The PDK used here is IHP SG13G2 with a modified .lib file: the timing, capacitance and power values were changed, while the .lef, .gds and wire RC files are unchanged. All results below are for the modified .lib, and differ from what the original PDK gives.

### src/rtl/alu_cmd_sequencer.sv
// alu_cmd_sequencer: feeds commands to a combinational ALU over valid/ready, holds operands for a
// settle window, then captures RESULT/FLAGS onto a response channel; op code 0 is rejected without driving the ALU.
module alu_cmd_sequencer #(
  parameter int N = 4,
  parameter int SETTLE_CYCLES = 1,
  parameter int CNT_W = 8
) (
  input  logic             clk,
  input  logic             rst,
  input  logic             cmd_valid,
  output logic             cmd_ready,
  input  logic [2:0]       cmd_op,
  input  logic [N-1:0]     cmd_a,
  input  logic [N-1:0]     cmd_b,
  input  logic             cmd_chain,
  output logic [N-1:0]     alu_a,
  output logic [N-1:0]     alu_b,
  output logic [2:0]       alu_uc,
  input  logic [N-1:0]     alu_result,
  input  logic [3:0]       alu_flags,
  output logic             rsp_valid,
  input  logic             rsp_ready,
  output logic [N-1:0]     rsp_result,
  output logic [3:0]       rsp_flags,
  output logic             rsp_err,
  output logic [CNT_W-1:0] op_count
);
  typedef enum logic [1:0] {IDLE, DRIVE, RESP} state_t;
  state_t state, state_n;
  logic [2:0] op;
  logic [3:0] cnt;
  logic [N-1:0] last_result;
  logic accept, done;
  assign accept = cmd_valid & cmd_ready;
  assign done = state == DRIVE && cnt == 4'd1;
  // alu_uc drops to 0 outside DRIVE so every operation is an op-code transition at the ALU
  always_comb begin
    cmd_ready = state == IDLE;
    rsp_valid = state == RESP;
    alu_uc = state == DRIVE ? op : 3'd0;
    state_n = accept ? (cmd_op != 3'd0 ? DRIVE : RESP) :
              done ? RESP :
              (rsp_valid & rsp_ready) ? IDLE : state;
  end
  always_ff @(posedge clk or posedge rst)
    if (rst) begin
      state <= IDLE;
      op <= '0;
      cnt <= '0;
      alu_a <= '0;
      alu_b <= '0;
      last_result <= '0;
      rsp_result <= '0;
      rsp_flags <= '0;
      rsp_err <= 1'b0;
      op_count <= '0;
    end else begin
      state <= state_n;
      if (state == DRIVE) cnt <= cnt - 4'd1;
      if (accept && cmd_op != 3'd0) begin
        alu_a <= cmd_chain ? last_result : cmd_a;
        alu_b <= cmd_b;
        op <= cmd_op;
        cnt <= SETTLE_CYCLES[3:0];
      end
      if (accept && cmd_op == 3'd0) begin
        rsp_err <= 1'b1;
        rsp_result <= '0;
        rsp_flags <= '0;
      end
      if (done) begin
        rsp_err <= 1'b0;
        rsp_result <= alu_result;
        rsp_flags <= alu_flags;
        last_result <= alu_result;
        op_count <= op_count + CNT_W'(1);
      end
    end
endmodule
### config.mk
export PLATFORM = ihp-sg13g2
export DESIGN_NAME = alu_cmd_sequencer
export DESIGN_NICKNAME = d
export VERILOG_FILES = /design/src/rtl/alu_cmd_sequencer.sv
export SDC_FILE = /design/constraint.sdc
export NUM_CORES = 1
export LEC_CHECK = 0
export BUFFER_PORTS_ARGS = -buffer_cell sg13g2_buf_1
export CAP_MARGIN = 20
export CORE_MARGIN = 24
export CORE_UTILIZATION = 50
export DETAILED_ROUTE_END_ITERATION = 16
export GPL_ROUTABILITY_DRIVEN = 0
export GPL_TIMING_DRIVEN = 0
export LIB_FILES = /design/modified/sg13g2_stdcell_typ_1p20V_25C.lib
export PLACE_DENSITY = 0.86
export SYNTH_ARGS = -nofsm -noshare
export SYNTH_HDL_FRONTEND = slang
export SYNTH_SLANG_ARGS = --single-unit
### constraint.sdc
create_clock -name clk -period 2.4 [get_ports clk]
set_input_delay 0.48 -clock clk [delete_from_list [all_inputs] [get_ports clk]]
set_output_delay 0.48 -clock clk [all_outputs]
set_load 0.005 [all_outputs]
### ihp-sg13g2_excerpts/config.mk
# From ihp-sg13g2/config.mk (excerpt)
# The design's config.mk overrides what is set with ?=.
export DONT_USE_CELLS += \
sg13g2_lgcp_1 \
sg13g2_sighold \
sg13g2_slgcp_1 \
sg13g2_dfrbp_2
export MIN_ROUTING_LAYER    ?= Metal2
export MAX_ROUTING_LAYER    ?= Metal5
### ihp-sg13g2_excerpts/tech.lef
# From ihp-sg13g2/lef/sg13g2_tech.lef (excerpt)
LAYER Metal2
  TYPE ROUTING ;
  DIRECTION VERTICAL ;
  PITCH 0.48 ;
  WIDTH 0.20 ;
END Metal2
LAYER Metal3
  TYPE ROUTING ;
  DIRECTION HORIZONTAL ;
  PITCH 0.42 ;
  WIDTH 0.20 ;
END Metal3
LAYER Metal4
  TYPE ROUTING ;
  DIRECTION VERTICAL ;
  PITCH 0.48 ;
  WIDTH 0.20 ;
END Metal4
LAYER Metal5
  TYPE ROUTING ;
  DIRECTION HORIZONTAL ;
  PITCH 0.42 ;
  WIDTH 0.20 ;
END Metal5
# From ihp-sg13g2/lef/sg13g2_stdcell.lef (excerpt)
SITE CoreSite
  CLASS CORE ;
  SIZE 0.48 BY 3.78 ;
END CoreSite
### ihp-sg13g2_excerpts/setRC.tcl
# From ihp-sg13g2/setRC.tcl (excerpt)
# kohm/um and pF/um, for estimates until the routed wires are extracted.
set_layer_rc -layer Metal2 -resistance 2.53519E-03 -capacitance 1.69121E-04
set_layer_rc -layer Metal3 -resistance 1.54329E-03 -capacitance 1.82832E-04
set_layer_rc -layer Metal4 -resistance 6.31424E-04 -capacitance 1.66454E-04
set_layer_rc -layer Metal5 -resistance 6.84051E-04 -capacitance 8.57431E-05
set_wire_rc -signal -resistance 2.07259E-03 -capacitance 1.73072E-04
set_wire_rc -clock -resistance 2.48603E-03 -capacitance 1.44812E-04
### ihp-sg13g2_excerpts/modified/cells.lib
/* modified .lib: these are not the original PDK's values */
/* Excerpt of the modified library that the flow read. It holds, for a selection of cell families,
   the type with the most total area after synthesis of run 1. Some cells of the worst setup path
   after synthesis of run 1 are included. Some of that path's arcs have their delay table, with only
   the index points near the path's slews and loads. Of an arc's conditions, only those that set its
   delay on the path are kept. The other tables are samples, cut to their first index points. Other
   cells, attributes and tables are omitted. */
/* /design/modified/sg13g2_stdcell_typ_1p20V_25C.lib (modified) */
library (sg13g2_stdcell_typ_1p20V_25C) {
  delay_model : table_lookup;
  capacitive_load_unit (1,pf);
  leakage_power_unit : "1pW";
  time_unit : "1ns";
  voltage_unit : "1V";
  nom_voltage : 1.2;
  power_lut_template (POWER_7x7ds1) {
    variable_1 : input_transition_time;
    variable_2 : total_output_net_capacitance;
  }
  lu_table_template (TIMING_DELAY_7x7ds1) {
    variable_1 : input_net_transition;
    variable_2 : total_output_net_capacitance;
  }
  power_lut_template (passive_POWER_7x1ds1) {
    variable_1 : input_transition_time;
  }
  cell (sg13g2_a21oi_1) {
    area : 9.072;
    cell_leakage_power : 104.174;
    pin (Y) {
      direction : "output";
      function : "!((A1*A2)+B1)";
      max_capacitance : 0.3;
      timing () {
        related_pin : "A1";
        timing_sense : negative_unate;
        timing_type : combinational;
        cell_rise (TIMING_DELAY_7x7ds1) {
          index_1 ("0.0186, 0.0966, 0.174");
          index_2 ("0.001, 0.0234");
          values ( \
            "0.0684889, 0.260906", \
            "0.106066, 0.308297", \
            "0.126635, 0.34814" \
          );
        }
      }
    }
    pin (A1) {
      direction : "input";
      capacitance : 0.00250155;
    }
    pin (A2) {
      direction : "input";
      capacitance : 0.00253108;
    }
    pin (B1) {
      direction : "input";
      capacitance : 0.00238898;
    }
  }
  cell (sg13g2_and2_1) {
    area : 9.072;
    cell_leakage_power : 272.468;
    pin (X) {
      direction : "output";
      function : "(A*B)";
      max_capacitance : 0.3;
      timing () {
        related_pin : "A";
        timing_sense : positive_unate;
        timing_type : combinational;
        cell_rise (TIMING_DELAY_7x7ds1) {
          index_1 ("0.0186, 0.0966");
          index_2 ("0.001, 0.0234");
          values ( \
            "0.0981203, 0.199921", \
            "0.145761, 0.249003" \
          );
        }
      }
    }
    pin (A) {
      direction : "input";
      capacitance : 0.00193235;
    }
    pin (B) {
      direction : "input";
      capacitance : 0.00192745;
    }
  }
  cell (sg13g2_buf_8) {
    area : 23.5872;
    cell_leakage_power : 845.082;
    pin (X) {
      direction : "output";
      function : "A";
      max_capacitance : 2.4;
      timing () {
        related_pin : "A";
        timing_sense : positive_unate;
        timing_type : combinational;
        cell_rise (TIMING_DELAY_7x7ds1) {
          index_1 ("0.174, 0.3294");
          index_2 ("0.001, 0.1872, 0.312");
          values ( \
            "0.126555, 0.207854, 0.254532", \
            "0.164613, 0.250687, 0.296987" \
          );
        }
      }
    }
    pin (A) {
      direction : "input";
      capacitance : 0.00753789;
    }
  }
  cell (sg13g2_dfrbpq_1) {
    area : 48.9888;
    cell_leakage_power : 929.139;
    pin (Q) {
      direction : "output";
      function : "IQ";
      max_capacitance : 0.3;
      timing () {
        related_pin : "CLK";
        timing_sense : non_unate;
        timing_type : rising_edge;
        cell_fall (TIMING_DELAY_7x7ds1) {
          index_1 ("0.0186, 0.0966");
          index_2 ("0.001, 0.0234");
          values ( \
            "0.271542, 0.368048", \
            "0.337733, 0.434461" \
          );
        }
      }
    }
    pin (CLK) {
      direction : "input";
      capacitance : 0.00202187;
      internal_power () {
        rise_power (passive_POWER_7x1ds1) {
          index_1 ("0.0186, 0.0966");
          values ( \
            "0.00618621, 0.00596988" \
          );
        }
      }
    }
    pin (D) {
      direction : "input";
      capacitance : 0.00103632;
    }
    pin (RESET_B) {
      direction : "input";
      capacitance : 0.00371326;
    }
    ff (IQ,IQN) {
      clear : "RESET_B'";
      clocked_on : "CLK";
      next_state : "D";
    }
  }
  cell (sg13g2_inv_1) {
    area : 5.4432;
    cell_leakage_power : 108.366;
    pin (Y) {
      direction : "output";
      function : "!(A)";
      max_capacitance : 0.3;
      timing () {
        related_pin : "A";
        timing_sense : negative_unate;
        timing_type : combinational;
        cell_rise (TIMING_DELAY_7x7ds1) {
          index_1 ("0.0186, 0.0966, 0.174");
          index_2 ("0.001, 0.0234, 0.039");
          values ( \
            "0.0269398, 0.111215, 0.167859", \
            "0.0521818, 0.166866, 0.225768", \
            "0.0647917, 0.210949, 0.27672" \
          );
        }
      }
    }
    pin (A) {
      direction : "input";
      capacitance : 0.00252336;
    }
  }
  cell (sg13g2_mux2_1) {
    area : 18.144;
    cell_leakage_power : 443.41;
    pin (X) {
      direction : "output";
      function : "(!S*A0)+(S*A1)";
      max_capacitance : 0.3;
      timing () {
        related_pin : "A0";
        timing_sense : positive_unate;
        timing_type : combinational;
        cell_rise (TIMING_DELAY_7x7ds1) {
          index_1 ("0.0186, 0.0966");
          index_2 ("0.001, 0.0234, 0.039");
          values ( \
            "0.099536, 0.188509, 0.244435", \
            "0.144279, 0.233672, 0.289719" \
          );
        }
      }
    }
    pin (A0) {
      direction : "input";
      capacitance : 0.00219663;
    }
    pin (A1) {
      direction : "input";
      capacitance : 0.00227884;
    }
    pin (S) {
      direction : "input";
      capacitance : 0.00398974;
    }
  }
  cell (sg13g2_nand2_1) {
    area : 7.2576;
    cell_leakage_power : 79.6207;
    pin (Y) {
      direction : "output";
      function : "!(A*B)";
      max_capacitance : 0.3;
      internal_power () {
        related_pin : "B";
        rise_power (POWER_7x7ds1) {
          index_1 ("0.0186, 0.0966, 0.174");
          index_2 ("0.001, 0.0234");
          values ( \
            "0.0012468, 0.0013411", \
            "0.00114929, 0.00125409", \
            "0.00122365, 0.00121467" \
          );
        }
      }
    }
    pin (A) {
      direction : "input";
      capacitance : 0.00216445;
    }
    pin (B) {
      direction : "input";
      capacitance : 0.00223359;
    }
  }
  cell (sg13g2_nand2b_2) {
    area : 14.5152;
    pin (Y) {
      direction : "output";
      function : "!(!A_N*B)";
      max_capacitance : 0.6;
      timing () {
        related_pin : "A_N";
        timing_sense : positive_unate;
        timing_type : combinational;
        cell_fall (TIMING_DELAY_7x7ds1) {
          index_1 ("0.0186, 0.0966, 0.174");
          index_2 ("0.001, 0.0468");
          values ( \
            "0.143163, 0.319996", \
            "0.208058, 0.385273", \
            "0.252516, 0.431912" \
          );
        }
      }
    }
    pin (A_N) {
      direction : "input";
      capacitance : 0.00164976;
    }
    pin (B) {
      direction : "input";
      capacitance : 0.00421174;
    }
  }
  cell (sg13g2_nand4_1) {
    area : 10.8864;
    pin (Y) {
      direction : "output";
      function : "!(A*B*C*D)";
      max_capacitance : 0.3;
      timing () {
        related_pin : "B";
        timing_sense : negative_unate;
        timing_type : combinational;
        cell_fall (TIMING_DELAY_7x7ds1) {
          index_1 ("0.0186, 0.0966");
          index_2 ("0.001, 0.0234");
          values ( \
            "0.121079, 0.423637", \
            "0.165078, 0.478082" \
          );
        }
      }
    }
    pin (A) {
      direction : "input";
      capacitance : 0.00215327;
    }
    pin (B) {
      direction : "input";
      capacitance : 0.00225775;
    }
    pin (C) {
      direction : "input";
      capacitance : 0.0022718;
    }
    pin (D) {
      direction : "input";
      capacitance : 0.00224951;
    }
  }
  cell (sg13g2_nor2b_1) {
    area : 9.072;
    cell_leakage_power : 208.413;
    pin (Y) {
      direction : "output";
      function : "!(A+!B_N)";
      max_capacitance : 0.3;
    }
    pin (A) {
      direction : "input";
      capacitance : 0.00222184;
    }
    pin (B_N) {
      direction : "input";
      capacitance : 0.00172211;
    }
  }
  cell (sg13g2_nor4_2) {
    area : 21.7728;
    pin (Y) {
      direction : "output";
      function : "!(A+B+C+D)";
      max_capacitance : 0.6;
      timing () {
        related_pin : "D";
        timing_sense : negative_unate;
        timing_type : combinational;
        cell_rise (TIMING_DELAY_7x7ds1) {
          index_1 ("0.0186, 0.0966");
          index_2 ("0.001, 0.0468, 0.078");
          values ( \
            "0.0753417, 0.411296, 0.634796", \
            "0.10471, 0.442293, 0.666657" \
          );
        }
      }
    }
    pin (A) {
      direction : "input";
      capacitance : 0.00437675;
    }
    pin (B) {
      direction : "input";
      capacitance : 0.00434504;
    }
    pin (C) {
      direction : "input";
      capacitance : 0.00431077;
    }
    pin (D) {
      direction : "input";
      capacitance : 0.00420582;
    }
  }
  cell (sg13g2_o21ai_1) {
    area : 9.072;
    cell_leakage_power : 169.698;
    pin (Y) {
      direction : "output";
      function : "!((A1+A2)*B1)";
      max_capacitance : 0.3;
      timing () {
        related_pin : "A1";
        timing_sense : negative_unate;
        timing_type : combinational;
        cell_rise (TIMING_DELAY_7x7ds1) {
          index_1 ("0.0186, 0.0966, 0.174");
          index_2 ("0.001, 0.0234, 0.039");
          values ( \
            "0.100931, 0.337677, 0.499786", \
            "0.143976, 0.386608, 0.549145", \
            "0.171965, 0.428485, 0.591616" \
          );
        }
      }
      internal_power () {
        related_pin : "B1";
        rise_power (POWER_7x7ds1) {
          index_1 ("0.0186, 0.0966, 0.174");
          index_2 ("0.001, 0.0234, 0.039");
          values ( \
            "0.00139817, 0.00182217, 0.00181587", \
            "0.00127155, 0.00162731, 0.00165948", \
            "0.00139397, 0.00150788, 0.00162045" \
          );
        }
      }
    }
    pin (A1) {
      direction : "input";
      capacitance : 0.00259609;
    }
    pin (A2) {
      direction : "input";
      capacitance : 0.00257226;
    }
    pin (B1) {
      direction : "input";
      capacitance : 0.00247142;
    }
  }
  cell (sg13g2_or4_1) {
    area : 14.5152;
    cell_leakage_power : 246.977;
    pin (X) {
      direction : "output";
      function : "(A+B+C+D)";
      max_capacitance : 0.3;
      timing () {
        related_pin : "A";
        timing_sense : positive_unate;
        timing_type : combinational;
        cell_rise (TIMING_DELAY_7x7ds1) {
          index_1 ("0.0186, 0.0966, 0.174");
          index_2 ("0.001, 0.0234, 0.039");
          values ( \
            "0.0682255, 0.138563, 0.18319", \
            "0.111736, 0.181919, 0.226561", \
            "0.141803, 0.213233, 0.257713" \
          );
        }
      }
    }
    pin (A) {
      direction : "input";
      capacitance : 0.00170798;
    }
    pin (B) {
      direction : "input";
      capacitance : 0.00164812;
    }
    pin (C) {
      direction : "input";
      capacitance : 0.0016265;
    }
    pin (D) {
      direction : "input";
      capacitance : 0.00157231;
    }
  }
  cell (sg13g2_xnor2_1) {
    area : 14.5152;
    cell_leakage_power : 192.819;
    pin (Y) {
      direction : "output";
      function : "!(A^B)";
      max_capacitance : 0.3;
      timing () {
        related_pin : "B";
        timing_sense : positive_unate;
        timing_type : combinational;
        when : "A";
        cell_fall (TIMING_DELAY_7x7ds1) {
          index_1 ("0.0966, 0.174, 0.3294, 0.6408");
          index_2 ("0.001, 0.0234, 0.039");
          values ( \
            "0.169452, 0.322122, 0.426185", \
            "0.203339, 0.357896, 0.461922", \
            "0.251925, 0.410783, 0.514544", \
            "0.31772, 0.483112, 0.587286" \
          );
        }
      }
    }
    pin (A) {
      direction : "input";
      capacitance : 0.0047223;
    }
    pin (B) {
      direction : "input";
      capacitance : 0.00427418;
    }
  }
}
Results with the modified .lib:
== Cells and area after synthesis of run 1, for the excerpt's cell types ==
{| class="wikitable"
|+ Cells by type
! cell type !! number !! area (µm²)
|-
| dfrbpq_1 || 38 || 1861.6
|-
| o21ai_1 || 19 || 172.4
|-
| nand2_1 || 18 || 130.6
|-
| mux2_1 || 6 || 108.9
|-
| xnor2_1 || 7 || 101.6
|-
| inv_1 || 15 || 81.6
|-
| nor2b_1 || 6 || 54.4
|-
| a21oi_1 || 5 || 45.4
|-
| and2_1 || 5 || 45.4
|-
| nand4_1 || 4 || 43.5
|-
| buf_8 || 1 || 23.6
|-
| nor4_2 || 1 || 21.8
|-
| nand2b_2 || 1 || 14.5
|-
| or4_1 || 1 || 14.5
|-
| other types (10) || 22 || 208.7
|-
| all cells || 149 || 2928.4
|}

== Cell delays on the worst setup path before layout of run 1 ==
Ideal clock, no wire load.

* Kind: register to register
* Clock arrival at the launching flip-flop: 0.0000 ns

{| class="wikitable"
|+ Arcs
! cell type !! pins !! edge in and out !! slew at the input (ns) !! load capacitance (pF) !! arc delay (ns) !! arrival at the output (ns)
|-
| dfrbpq_1 || CLK -> Q || rise -> fall || 0.0000 || 0.0099 || 0.2941 || 0.2941
|-
| nand2b_2 || A_N -> Y || fall -> fall || 0.0705 || 0.0077 || 0.2123 || 0.5064
|-
| nor4_2 || D -> Y || fall -> rise || 0.0880 || 0.0164 || 0.2150 || 0.7215
|-
| buf_8 || A -> X || rise -> rise || 0.2436 || 0.0233 || 0.1536 || 0.8751
|-
| nand4_1 || B -> Y || rise -> fall || 0.0381 || 0.0043 || 0.1764 || 1.0515
|-
| xnor2_1 || B -> Y || fall -> fall || 0.1882 || 0.0010 || 0.2081 || 1.2596
|}

* Data arrival time: 1.2596 ns
* Data required time: 2.1663 ns
* Setup slack: 0.9067 ns

Results with the modified .lib:
==> results_dict.tcl, run 1 <==
set metrics [dict create \
    status "completed" \
    die_w_um 125 \
    ys_seq_area_frac 0.636 \
    synth_fp_nets 173 \
    cts_resized 0 \
    h-tree-depth 3 \
    cts_setup_buffers 0 \
    cellInternalPower_w 0.00100 \
    setup_violations 0 \
    tns_ns 0 \
    worstPathArrival_ns 2.05 \
    area_growth_pct 20.8 \
    holdCritStartpoint "alu_flags[3]" \
    power_frac_clock 0.169 \
    io_pins 54 \
    rows 19 \
    synth.area.top_cells "dfrbpq_1 64%, o21ai_1 5.9%, nand2_1 4.5%" \
    die_h_um 125 \
    clock_sinks 38 \
    syn_area_um2 2930 \
    numCtsBuffers 9 \
    rsz0062_at_grt "false" \
    max_slew_margin 0.868 \
    ant_nets 0 \
    hold_violations 0 \
    yosys.area.top_type "dfrbpq_1" \
    core_area_um2 5480 \
    ys_ff_latch 38 \
    p_seq_frac 0.541 \
    cp_common_cell "buf_1" \
    fin_crit_sh 0.868 \
    antenna_found_initial 0 \
    cts_tree "built" \
    vdd_drop_max_mv 2.52 \
    die_area_um2 15500 \
    critPathKind "reg -> reg" \
    pwr-share-comb 0.290 \
    cpPeakStageDelay_ns 0.36 \
    final-seq-area_um2 1860 \
    dr.pass1.iters 3 \
    num_antenna_cells 0 \
    period_minus_slack_ns 2.08 \
    route.detailed.drc 0 \
    grt-ovfl-total 0 \
    end_kind "flip-flop" \
    num_vias 1223 \
    crit_chain "nand2b_2 > nor4_2 > buf_8 > buf_1 > buf_2 > buf_1 > nand2_1 > o21ai_1" \
    grt_pass1_wl_um 9120 \
    p_leak_nw 200 \
    cp_top_family "simple AND/OR/NAND/NOR gates" \
    path_max_fanout 8 \
    switching_share 0.302 \
    ys_types 24 \
    initial_utilization 0.534 \
    wirelength_um 5830 \
    r2r-start "state[1]$_DFFE_PP0P_" \
    p_per_area_nw_per_um2 405 \
    wire_per_inst_um 26.0 \
    clkLatencyLatePin_ns 0.23 \
    cts_buffer_depth 2 \
    crit_path_start_kind "flip-flop" \
    drive_above_1_share 0.0625 \
    track_usage 0.0532 \
    post-route-util 0.645 \
    vias_per_cell 5.46 \
    cp-startpoint "state[1]$_DFFE_PP0P_" \
    fillers 272 \
    taps 0 \
    avgSynthCellArea_um2 19.7 \
    cp_data_required_time_ns 2.36 \
    path_clk_slew_ns 0.04 \
    maxSlewViolCount 0 \
    fmax_mhz 480 \
    tightest_slew_ns 0.332 \
    power_switching_w 0.000433 \
    finalNetCount 248 \
    drt_iter0_markers 32 \
    dp_hpwl_um 4820 \
    ys_warn_count 1 \
    grt_max_degree 9 \
    drv_cap 0 \
    crit_slowest_cell "dfrbpq_1" \
    portBuffers 53 \
    grt_pass1_vias 1370 \
    clock_tree.root_cell "buf_4" \
    synth_top_area_share 0.636 \
    crit_buf_inv 4 \
    multi_input_area_um2 929 \
    syn_inst 149 \
    hp-class "in -> reg" \
    postCtsHoldBufs 0 \
    finalClockSkew_ns 0.00556 \
    drv_fanout 0 \
]
[Yosys cell counts (all sizes together)]
library cell	count
mux2	6
nand4	4
nand2	18
inv	15
or4	1
dfrbpq	38
buf	5
nor4	1
nor2b	6
a21oi	5
xor2	1
nor2	2
and3	1
nor3	1
a21o	1
and2	5
nand3	7
o21ai	19
nand2b	5
xnor2	7
nand3b	1
[power by group through the flow]
stage          sequential [W]  combinational (W)  clock [W]
2_1_floorplan        0.000771           0.000210          0
3_3_place_gp         0.000778           0.000382          0
3_5_place_dp         0.000778           0.000426          0
4_1_cts              0.000777           0.000425   0.000249
5_1_grt              0.000801           0.000484   0.000273
6_report             0.000775           0.000415   0.000243
[registers in the layout (all words and copies together), names as in the netlist]
signal / flops
op_count: 8
last_result: 4
alu_a: 4
alu_b: 4
rsp_flags: 4
state: 2
rsp_err: 1
op: 3
cnt: 4
rsp_result: 4
[worst paths after layout]
kind	endpoint	slack [ns]	depth (start not counted)
hold / removal	rsp_flags[3]$_DFFE_PP0P_	0.49	3
setup reg to reg	rsp_flags[2]$_DFFE_PP0P_	0.32	8
hold reg to reg	alu_a[0]$_DFFE_PP0P_	0.50	2
min in group asynchronous	op_count[0]$_DFFE_PP0P_	0.85	3
max in group asynchronous	rsp_result[0]$_DFFE_PP0P_	1.25	4
setup / recovery	rsp_flags[2]$_DFFE_PP0P_	0.32	8
[cell families after synthesis]
logic type	after synthesis	share of synthesized area
AO/OA/AOI/OAI	25	0.0787
XOR/XNOR	8	0.0397
buffers and inverters	20	0.0471
flip-flops	38	0.636
multiplexers	6	0.0372
AND/OR/NAND/NOR	52	0.162
[worst min-delay path, cell delays in order]
cell and delay, ns:
buf_1 0.05, nand2_1 0.05, o21ai_1 0.06
[stage by stage]
| stage | total power [W] | area, µm² | cells | hold WS [ns] | setup WS, ns |
|---|---|---|---|---|---|
| after floorplan | 0.000982 | 2930 | 149 | 0.459 | 0.836 |
| after global placement | 0.00116 | 3310 | 202 | 0.478 | 0.437 |
| after detailed placement | 0.00120 | 3390 | 213 | 0.487 | 0.316 |
| after CTS | 0.00145 | 3540 | 224 | 0.486 | 0.305 |
| after global routing | 0.00156 | 3540 | 224 | 0.492 | 0.132 |
| final | 0.00143 | 3540 | 224 | 0.494 | 0.318 |
[routing by layer]
| layer | wire length, µm | vias up | share of wire | track usage |
|---|---|---|---|---|
| Metal4 | 21 | 0 | 0.0036 | 0 |
| Metal5 | 0 | - | 0 | 0 |
| Metal2 | 2950 | 546 | 0.51 | 0.129 |
| Metal3 | 2860 | 7 | 0.49 | 0.0887 |
| Metal1 | - | 670 | - | - |
[area by class of cell]
cell class	count	area share
Sequential cell	38	0.526
Inverter	15	0.0231
Timing Repair Buffer	64	0.131
Multi-Input combinational cell	91	0.263
Clock buffer	11	0.0410
Buffer	5	0.0159
[layout by cell type (no fill, tap or decap)]
| cell | instances |
|---|---|
| nor3_1 | 1 |
| nand2b_1 | 4 |
| nor4_2 | 1 |
| and3_1 | 1 |
| nand2_1 | 18 |
| a21oi_1 | 5 |
| inv_1 | 15 |
| or4_1 | 1 |
| xnor2_1 | 7 |
| a21o_1 | 1 |
| o21ai_1 | 19 |
| xor2_1 | 1 |
| buf_2 | 2 |
| buf_8 | 1 |
| nor2b_1 | 6 |
| nand3_1 | 7 |
| buf_4 | 9 |
| buf_1 | 68 |
| dfrbpq_1 | 38 |
| nor2_1 | 2 |
| nand3b_1 | 1 |
| nand2b_2 | 1 |
| nand4_1 | 4 |
| and2_1 | 5 |
| mux2_1 | 6 |
No activity file was read; power rests on OpenSTA's default activity.
==> inputs of run 2 (changes only) <==
--- a/config.mk
+++ b/config.mk
@@ -14,6 +14,7 @@
 export GPL_TIMING_DRIVEN = 0
 export LIB_FILES = /design/modified/sg13g2_stdcell_typ_1p20V_25C.lib
 export PLACE_DENSITY = 0.86
+export SETUP_SLACK_MARGIN = 0.4
 export SYNTH_ARGS = -nofsm -noshare
 export SYNTH_HDL_FRONTEND = slang
 export SYNTH_SLANG_ARGS = --single-unit
Results with the modified .lib:
==> run 2 against run 1 <==
Against the previous run:
- critical path depth decreased by 1
- wire length increased by 0.62%
- core utilization increased by 0.46 points
- non-clock buffer count increased by 3
- largest cell class unchanged
==> results_dict.tcl, run 2 (synthesis gave the netlist of run 1 again) <==
set metrics [dict create \
    numCtsBuffers 9 \
    wl_metal4_um 76 \
    cp_top_family "simple AND/OR/NAND/NOR gates" \
    drive_above_1_share 0.0705 \
    path_max_fanout 8 \
    maxSlewViolCount 0 \
    wire_per_inst_um 25.8 \
    reg2reg_depth 7 \
    fillers 273 \
    end_kind "flip-flop" \
    portBuffers 53 \
    wl_metal2_um 2920 \
    crit_slowest_cell "dfrbpq_1" \
    vdd_drop_max_mv 3.10 \
    worstPathArrival_ns 1.84 \
    h-tree-depth 3 \
    io_pins 54 \
    period_minus_slack_ns 1.84 \
    status "completed" \
    finalNetCount 251 \
    rrSetupSlack_ns 0.56 \
    die_w_um 125 \
    p_total_w 0.00144 \
    route.detailed.drc 0 \
    drv_fanout 0 \
    setup_slack_ns 0.558 \
    tightest_slew_ns 0.237 \
    grt_pass1_wl_um 9150 \
    num_vias 1261 \
    crit_cells 7 \
    dp_slack_ns 0.316 \
    initial_utilization 0.534 \
    cpPeakStageDelay_ns 0.37 \
    power_frac_clock 0.168 \
    reg2reg_to "rsp_result[2]$_DFFE_PP0P_" \
    cp_data_required_time_ns 2.39 \
    fmax_mhz 543 \
    p_leak_nw 198 \
    cellInternalPower_w 0.00101 \
    core_area_um2 5480 \
    taps 0 \
    dr.pass1.iters 4 \
    clkLatencyLatePin_ns 0.23 \
    setup_violations 0 \
    switching_share 0.302 \
    num_antenna_cells 0 \
    crit_path_start_kind "flip-flop" \
    cts_tree "built" \
    largest_register "op_count" \
    dp_hpwl_um 4820 \
    layout_commonest_cell "buf_1" \
    rows 19 \
    largest_register_ffs 8 \
    cp_common_cell "buf_1" \
    clock_sinks 38 \
    path_clk_slew_ns 0.04 \
    wl_metal3_um 2870 \
    endpoint "rsp_result[2]$_DFFE_PP0P_" \
    tns_ns 0 \
    drv_cap 0 \
    r2r-start "state[1]$_DFFE_PP0P_" \
    power_switching_w 0.000436 \
    die_area_um2 15500 \
    clock_tree.root_cell "buf_4" \
    rsz0062_at_grt "false" \
    fin_crit_sh 0.768 \
    grt-ovfl-total 0 \
    p_seq_frac 0.536 \
    die_h_um 125 \
    max_slew_margin 0.905 \
    grt_max_degree 9 \
    mostFrequentLayoutCells "69 x buf_1, 38 x dfrbpq_1, 19 x o21ai_1, 18 x nand2_1, 15 x inv_1" \
    finalClockSkew_ns 0.00534 \
    wirelength_um 5860 \
    hp-class "in -> reg" \
    critPathKind "reg -> reg" \
    pwr-share-comb 0.296 \
    track_usage 0.0534 \
    cp-startpoint "state[1]$_DFFE_PP0P_" \
    ant_nets 0 \
    hold_violations 0 \
    vias_per_cell 5.56 \
    p_per_area_nw_per_um2 405 \
    area_growth_pct 21.7 \
    antenna_found_initial 0 \
    postCtsHoldBufs 0 \
    crit_buf_inv 3 \
    drt_iter0_markers 35 \
    grt_pass1_vias 1377 \
    cts_buffer_depth 2 \
    crit_chain "nand2b_2 > nor4_2 > buf_1 > nand2b_1 > buf_2 > buf_1 > o21ai_1" \
]
run 2: power by group through the flow:
stage / Clock, W / Combinational [W] / Sequential [W]
3_3_place_gp: 0 / 0.000382 / 0.000778
3_5_place_dp: 0 / 0.000426 / 0.000778
4_1_cts: 0.000249 / 0.000428 / 0.000777
5_1_grt: 0.000273 / 0.000497 / 0.000801
6_report: 0.000243 / 0.000427 / 0.000774
2_1_floorplan: 0 / 0.000210 / 0.000771
run 2: how the worst min path moves through the flow:
stage                                    start                       end  cells after the start
after floorplan             cnt[3]$_DFFE_PP0P_        cnt[3]$_DFFE_PP0P_                      1
after global routing              alu_flags[1]  rsp_flags[1]$_DFFE_PP0P_                      3
after CTS                         alu_flags[3]  rsp_flags[3]$_DFFE_PP0P_                      3
after global placement    alu_a[1]$_DFFE_PP0P_      alu_a[1]$_DFFE_PP0P_                      2
final                             alu_flags[3]  rsp_flags[3]$_DFFE_PP0P_                      3
after detailed placement  alu_a[1]$_DFFE_PP0P_      alu_a[1]$_DFFE_PP0P_                      2
run 2: final cells by class:
class                   count  area, µm²  area share
clock buffers              11        145      0.0407
plain buffers               5       56.2      0.0158
flip-flops and latches     38       1860       0.522
inverters                  15       81.6      0.0229
repair buffers             67        490       0.137
multi-input cells          91        929       0.261
run 2: worst register-to-register path, stage by stage (launching register included):
cell      delay (ns)
dfrbpq_1        0.37
nand2b_2        0.27
nor4_2          0.21
buf_1           0.17
nand2b_1        0.15
buf_2           0.12
buf_1           0.17
o21ai_1         0.14
run 2: through the flow:
step | instances | utilization | hold WS (ns) | area [µm²]
4_1_cts | 225 | 0.647 | 0.486 | 3550
3_5_place_dp | 213 | 0.619 | 0.487 | 3390
2_1_floorplan | 149 | - | 0.459 | 2930
6_report | 227 | 0.650 | 0.494 | 3560
5_1_grt | 227 | 0.650 | 0.492 | 3560
3_3_place_gp | 202 | 0.604 | 0.478 | 3310
run 2: layer usage:
| layer | vias up | share of wire | global-route usage |
|---|---|---|---|
| Metal1 | 677 | - | - |
| Metal2 | 567 | 0.50 | 0.129 |
| Metal3 | 17 | 0.49 | 0.0891 |
| Metal4 | 0 | 0.013 | 0 |
| Metal5 | - | 0 | 0 |
run 2: what timing repair did:
item                                   in CTS  in global routing
setup buffers                               1                  2
pin swaps                                   1                  1
setup endpoints to repair                   3                  5
endpoints found under the hold margin       0                  0
gates resized for setup                     1                  1
==> inputs of run 3 (changes only) <==
--- a/config.mk
+++ b/config.mk
@@ -8,12 +8,12 @@
 export BUFFER_PORTS_ARGS = -buffer_cell sg13g2_buf_1
 export CAP_MARGIN = 20
 export CORE_MARGIN = 24
-export CORE_UTILIZATION = 50
+export CORE_UTILIZATION = 46
 export DETAILED_ROUTE_END_ITERATION = 16
 export GPL_ROUTABILITY_DRIVEN = 0
 export GPL_TIMING_DRIVEN = 0
 export LIB_FILES = /design/modified/sg13g2_stdcell_typ_1p20V_25C.lib
-export PLACE_DENSITY = 0.86
+export PLACE_DENSITY = 0.84
 export SETUP_SLACK_MARGIN = 0.4
 export SYNTH_ARGS = -nofsm -noshare
 export SYNTH_HDL_FRONTEND = slang
==> constraint.sdc (replaced) <==
create_clock -name clk -period 1.5 [get_ports clk]
set_input_delay 0.3 -clock clk [delete_from_list [all_inputs] [get_ports clk]]
set_output_delay 0.3 -clock clk [all_outputs]
set_load 0.005 [all_outputs]
Results with the modified .lib:
==> run 3 against run 2 <==
Against the previous run:
- the run now ends with setup timing unresolved
- first-iteration DRC count up 66%
- worst setup slack worse by 0.64 ns
- sequential share of layout area is 4.3 points lower
- largest power group unchanged
==> results_dict.tcl, run 3 (synthesis gave the netlist of run 1 again) <==
set metrics [dict create \
    vias_per_cell 5.35 \
    clock_tree.root_cell "buf_4" \
    antenna_found_initial 0 \
    clkLatencyLatePin_ns 0.23 \
    grt_max_degree 9 \
    largest_register_ffs 8 \
    cp_top_family "simple AND/OR/NAND/NOR gates" \
    largest_register "op_count" \
    holdCritStartpoint "alu_flags[2]" \
    track_usage 0.0548 \
    rsz0062_at_grt "true" \
    cts_tree "built" \
    die_w_um 128 \
    worstPathArrival_ns 1.57 \
    die_h_um 128 \
    route.detailed.drc 0 \
    crit_chain "nand2b_1 > nor4_2 > buf_8 > buf_8 > nand3_1 > xnor2_1" \
    setup_violations 15 \
    finalClockSkew_ns 0.00689 \
    dp_hpwl_um 4740 \
    drt_iter0_markers 58 \
    crit_buf_inv 2 \
    drv_cap 0 \
    drive_above_1_share 0.199 \
    layout_commonest_cell "buf_1" \
    crit_cells 6 \
    crit_slowest_cell "dfrbpq_2" \
    status "finished, violations left" \
    tightest_slew_ns 0.209 \
    period_minus_slack_ns 1.58 \
    rrSetupSlack_ns -0.08 \
    setup_slack_ns -0.0803 \
    fmax_mhz 633 \
    numCtsBuffers 9 \
    initial_utilization 0.486 \
    fin_crit_sh 1.05 \
    tns_ns -0.461 \
    io_pins 54 \
    path_clk_slew_ns 0.04 \
    hold_end "rsp_flags[2]$_DFFE_PP0P_" \
    die_area_um2 16300 \
    cp_common_cell "buf_8" \
    crit_path_start_kind "flip-flop" \
    reg2reg_depth 6 \
    grt_pass1_vias 1442 \
    dp_slack_ns -0.557 \
    num_antenna_cells 0 \
    p_leak_nw 220 \
    path_max_fanout 8 \
    critPathKind "reg -> reg" \
    p_per_area_nw_per_um2 656 \
    finalNetCount 265 \
    core_area_um2 6020 \
    max_slew_margin 0.916 \
    hp-class "in -> reg" \
    taps 0 \
    cpPeakStageDelay_ns 0.33 \
    reg2reg_to "op_count[5]$_DFFE_PP0P_" \
    drv_fanout 0 \
    vdd_drop_max_mv 4.55 \
    cp_data_required_time_ns 1.49 \
    cts_buffer_depth 2 \
    area_growth_pct 33.1 \
    num_vias 1315 \
    end_kind "flip-flop" \
    post-route-util 0.647 \
    rows 20 \
    r2r-start "cnt[3]$_DFFE_PP0P_" \
    ant_nets 0 \
    hold_violations 0 \
    portBuffers 53 \
    maxSlewViolCount 0 \
    grt_pass1_wl_um 9700 \
    violations "setup timing" \
    dr.pass1.iters 4 \
    wire_per_inst_um 25.4 \
    p_total_w 0.00256 \
    wirelength_um 6250 \
    clock_sinks 38 \
    mostFrequentLayoutCells "76 x buf_1, 34 x dfrbpq_1, 19 x o21ai_1, 14 x inv_1, 12 x nand2_2" \
    whs_path_depth 3 \
    postCtsHoldBufs 0 \
    grt-ovfl-total 0 \
    h-tree-depth 3 \
]
-- run 3: cell count changes in the layout (fill, tap and decap cells not counted), sizes merged --
cell,before,now
buf,83,102
-- run 3: cell type report --
class	count	area, µm²
Fill cell	310	2120
Buffer	5	74.4
Clock buffer	16	181
Sequential cell	38	1870
Multi-Input combinational cell	91	991
Timing Repair Buffer	81	700
Inverter	15	83.5
-- run 3: what timing repair did --
item / CTS / global route
hold endpoints to repair: 0 / 0
resized for setup: 19 / 14
pin swaps: 6 / 10
setup buffers: 12 / 4
cloned: 0 / 0
endpoints found under the setup margin: 43 / 44
-- run 3: routing by layer --
layer / vias to the layer above / share of wire / GRT usage / wire (µm)
Metal5: - / 0 / 0 / 0
Metal2: 582 / 0.54 / 0.145 / 3390
Metal3: 18 / 0.45 / 0.0820 / 2790
Metal4: 0 / 0.011 / 0 / 71
Metal1: 715 / - / - / -
-- run 3: report_power, final --
part,internal [W],switching [W]
Combinational,0.000442,0.000432
Clock,0.000239,0.000203
Sequential,0.00110,0.000137
-- run 3: worst max path at each step --
stage,from,to,slack (ns)
3_3_place_gp,state[1]$_DFFE_PP0P_,op_count[7]$_DFFE_PP0P_,-0.19
4_1_cts,state[1]$_DFFE_PP0P_,op_count[7]$_DFFE_PP0P_,-0.13
5_1_grt,cnt[3]$_DFFE_PP0P_,op_count[4]$_DFFE_PP0P_,-0.20
3_5_place_dp,state[1]$_DFFE_PP0P_,rsp_flags[1]$_DFFE_PP0P_,-0.56
6_report,cnt[3]$_DFFE_PP0P_,op_count[5]$_DFFE_PP0P_,-0.08
2_1_floorplan,state[1]$_DFFE_PP0P_,op_count[7]$_DFFE_PP0P_,0.01
-- run 3: per-stage QoR --
step | cells | area, µm² | hold slack [ns]
after detailed placement | 214 | 3440 | 0.473
after floorplan | 149 | 2970 | 0.460
after CTS | 242 | 3810 | 0.286
after global placement | 202 | 3350 | 0.475
after global routing | 246 | 3900 | 0.309
final | 246 | 3900 | 0.291
-- run 3: worst reg2reg max path: cells and delay by family (launching register included) --
family | cells | stage delay [ns]
buffers and inverters | 2 | 0.23
xor gates and xnor gates | 1 | 0.22
and+or+nand+nor | 3 | 0.56
DFF | 1 | 0.33
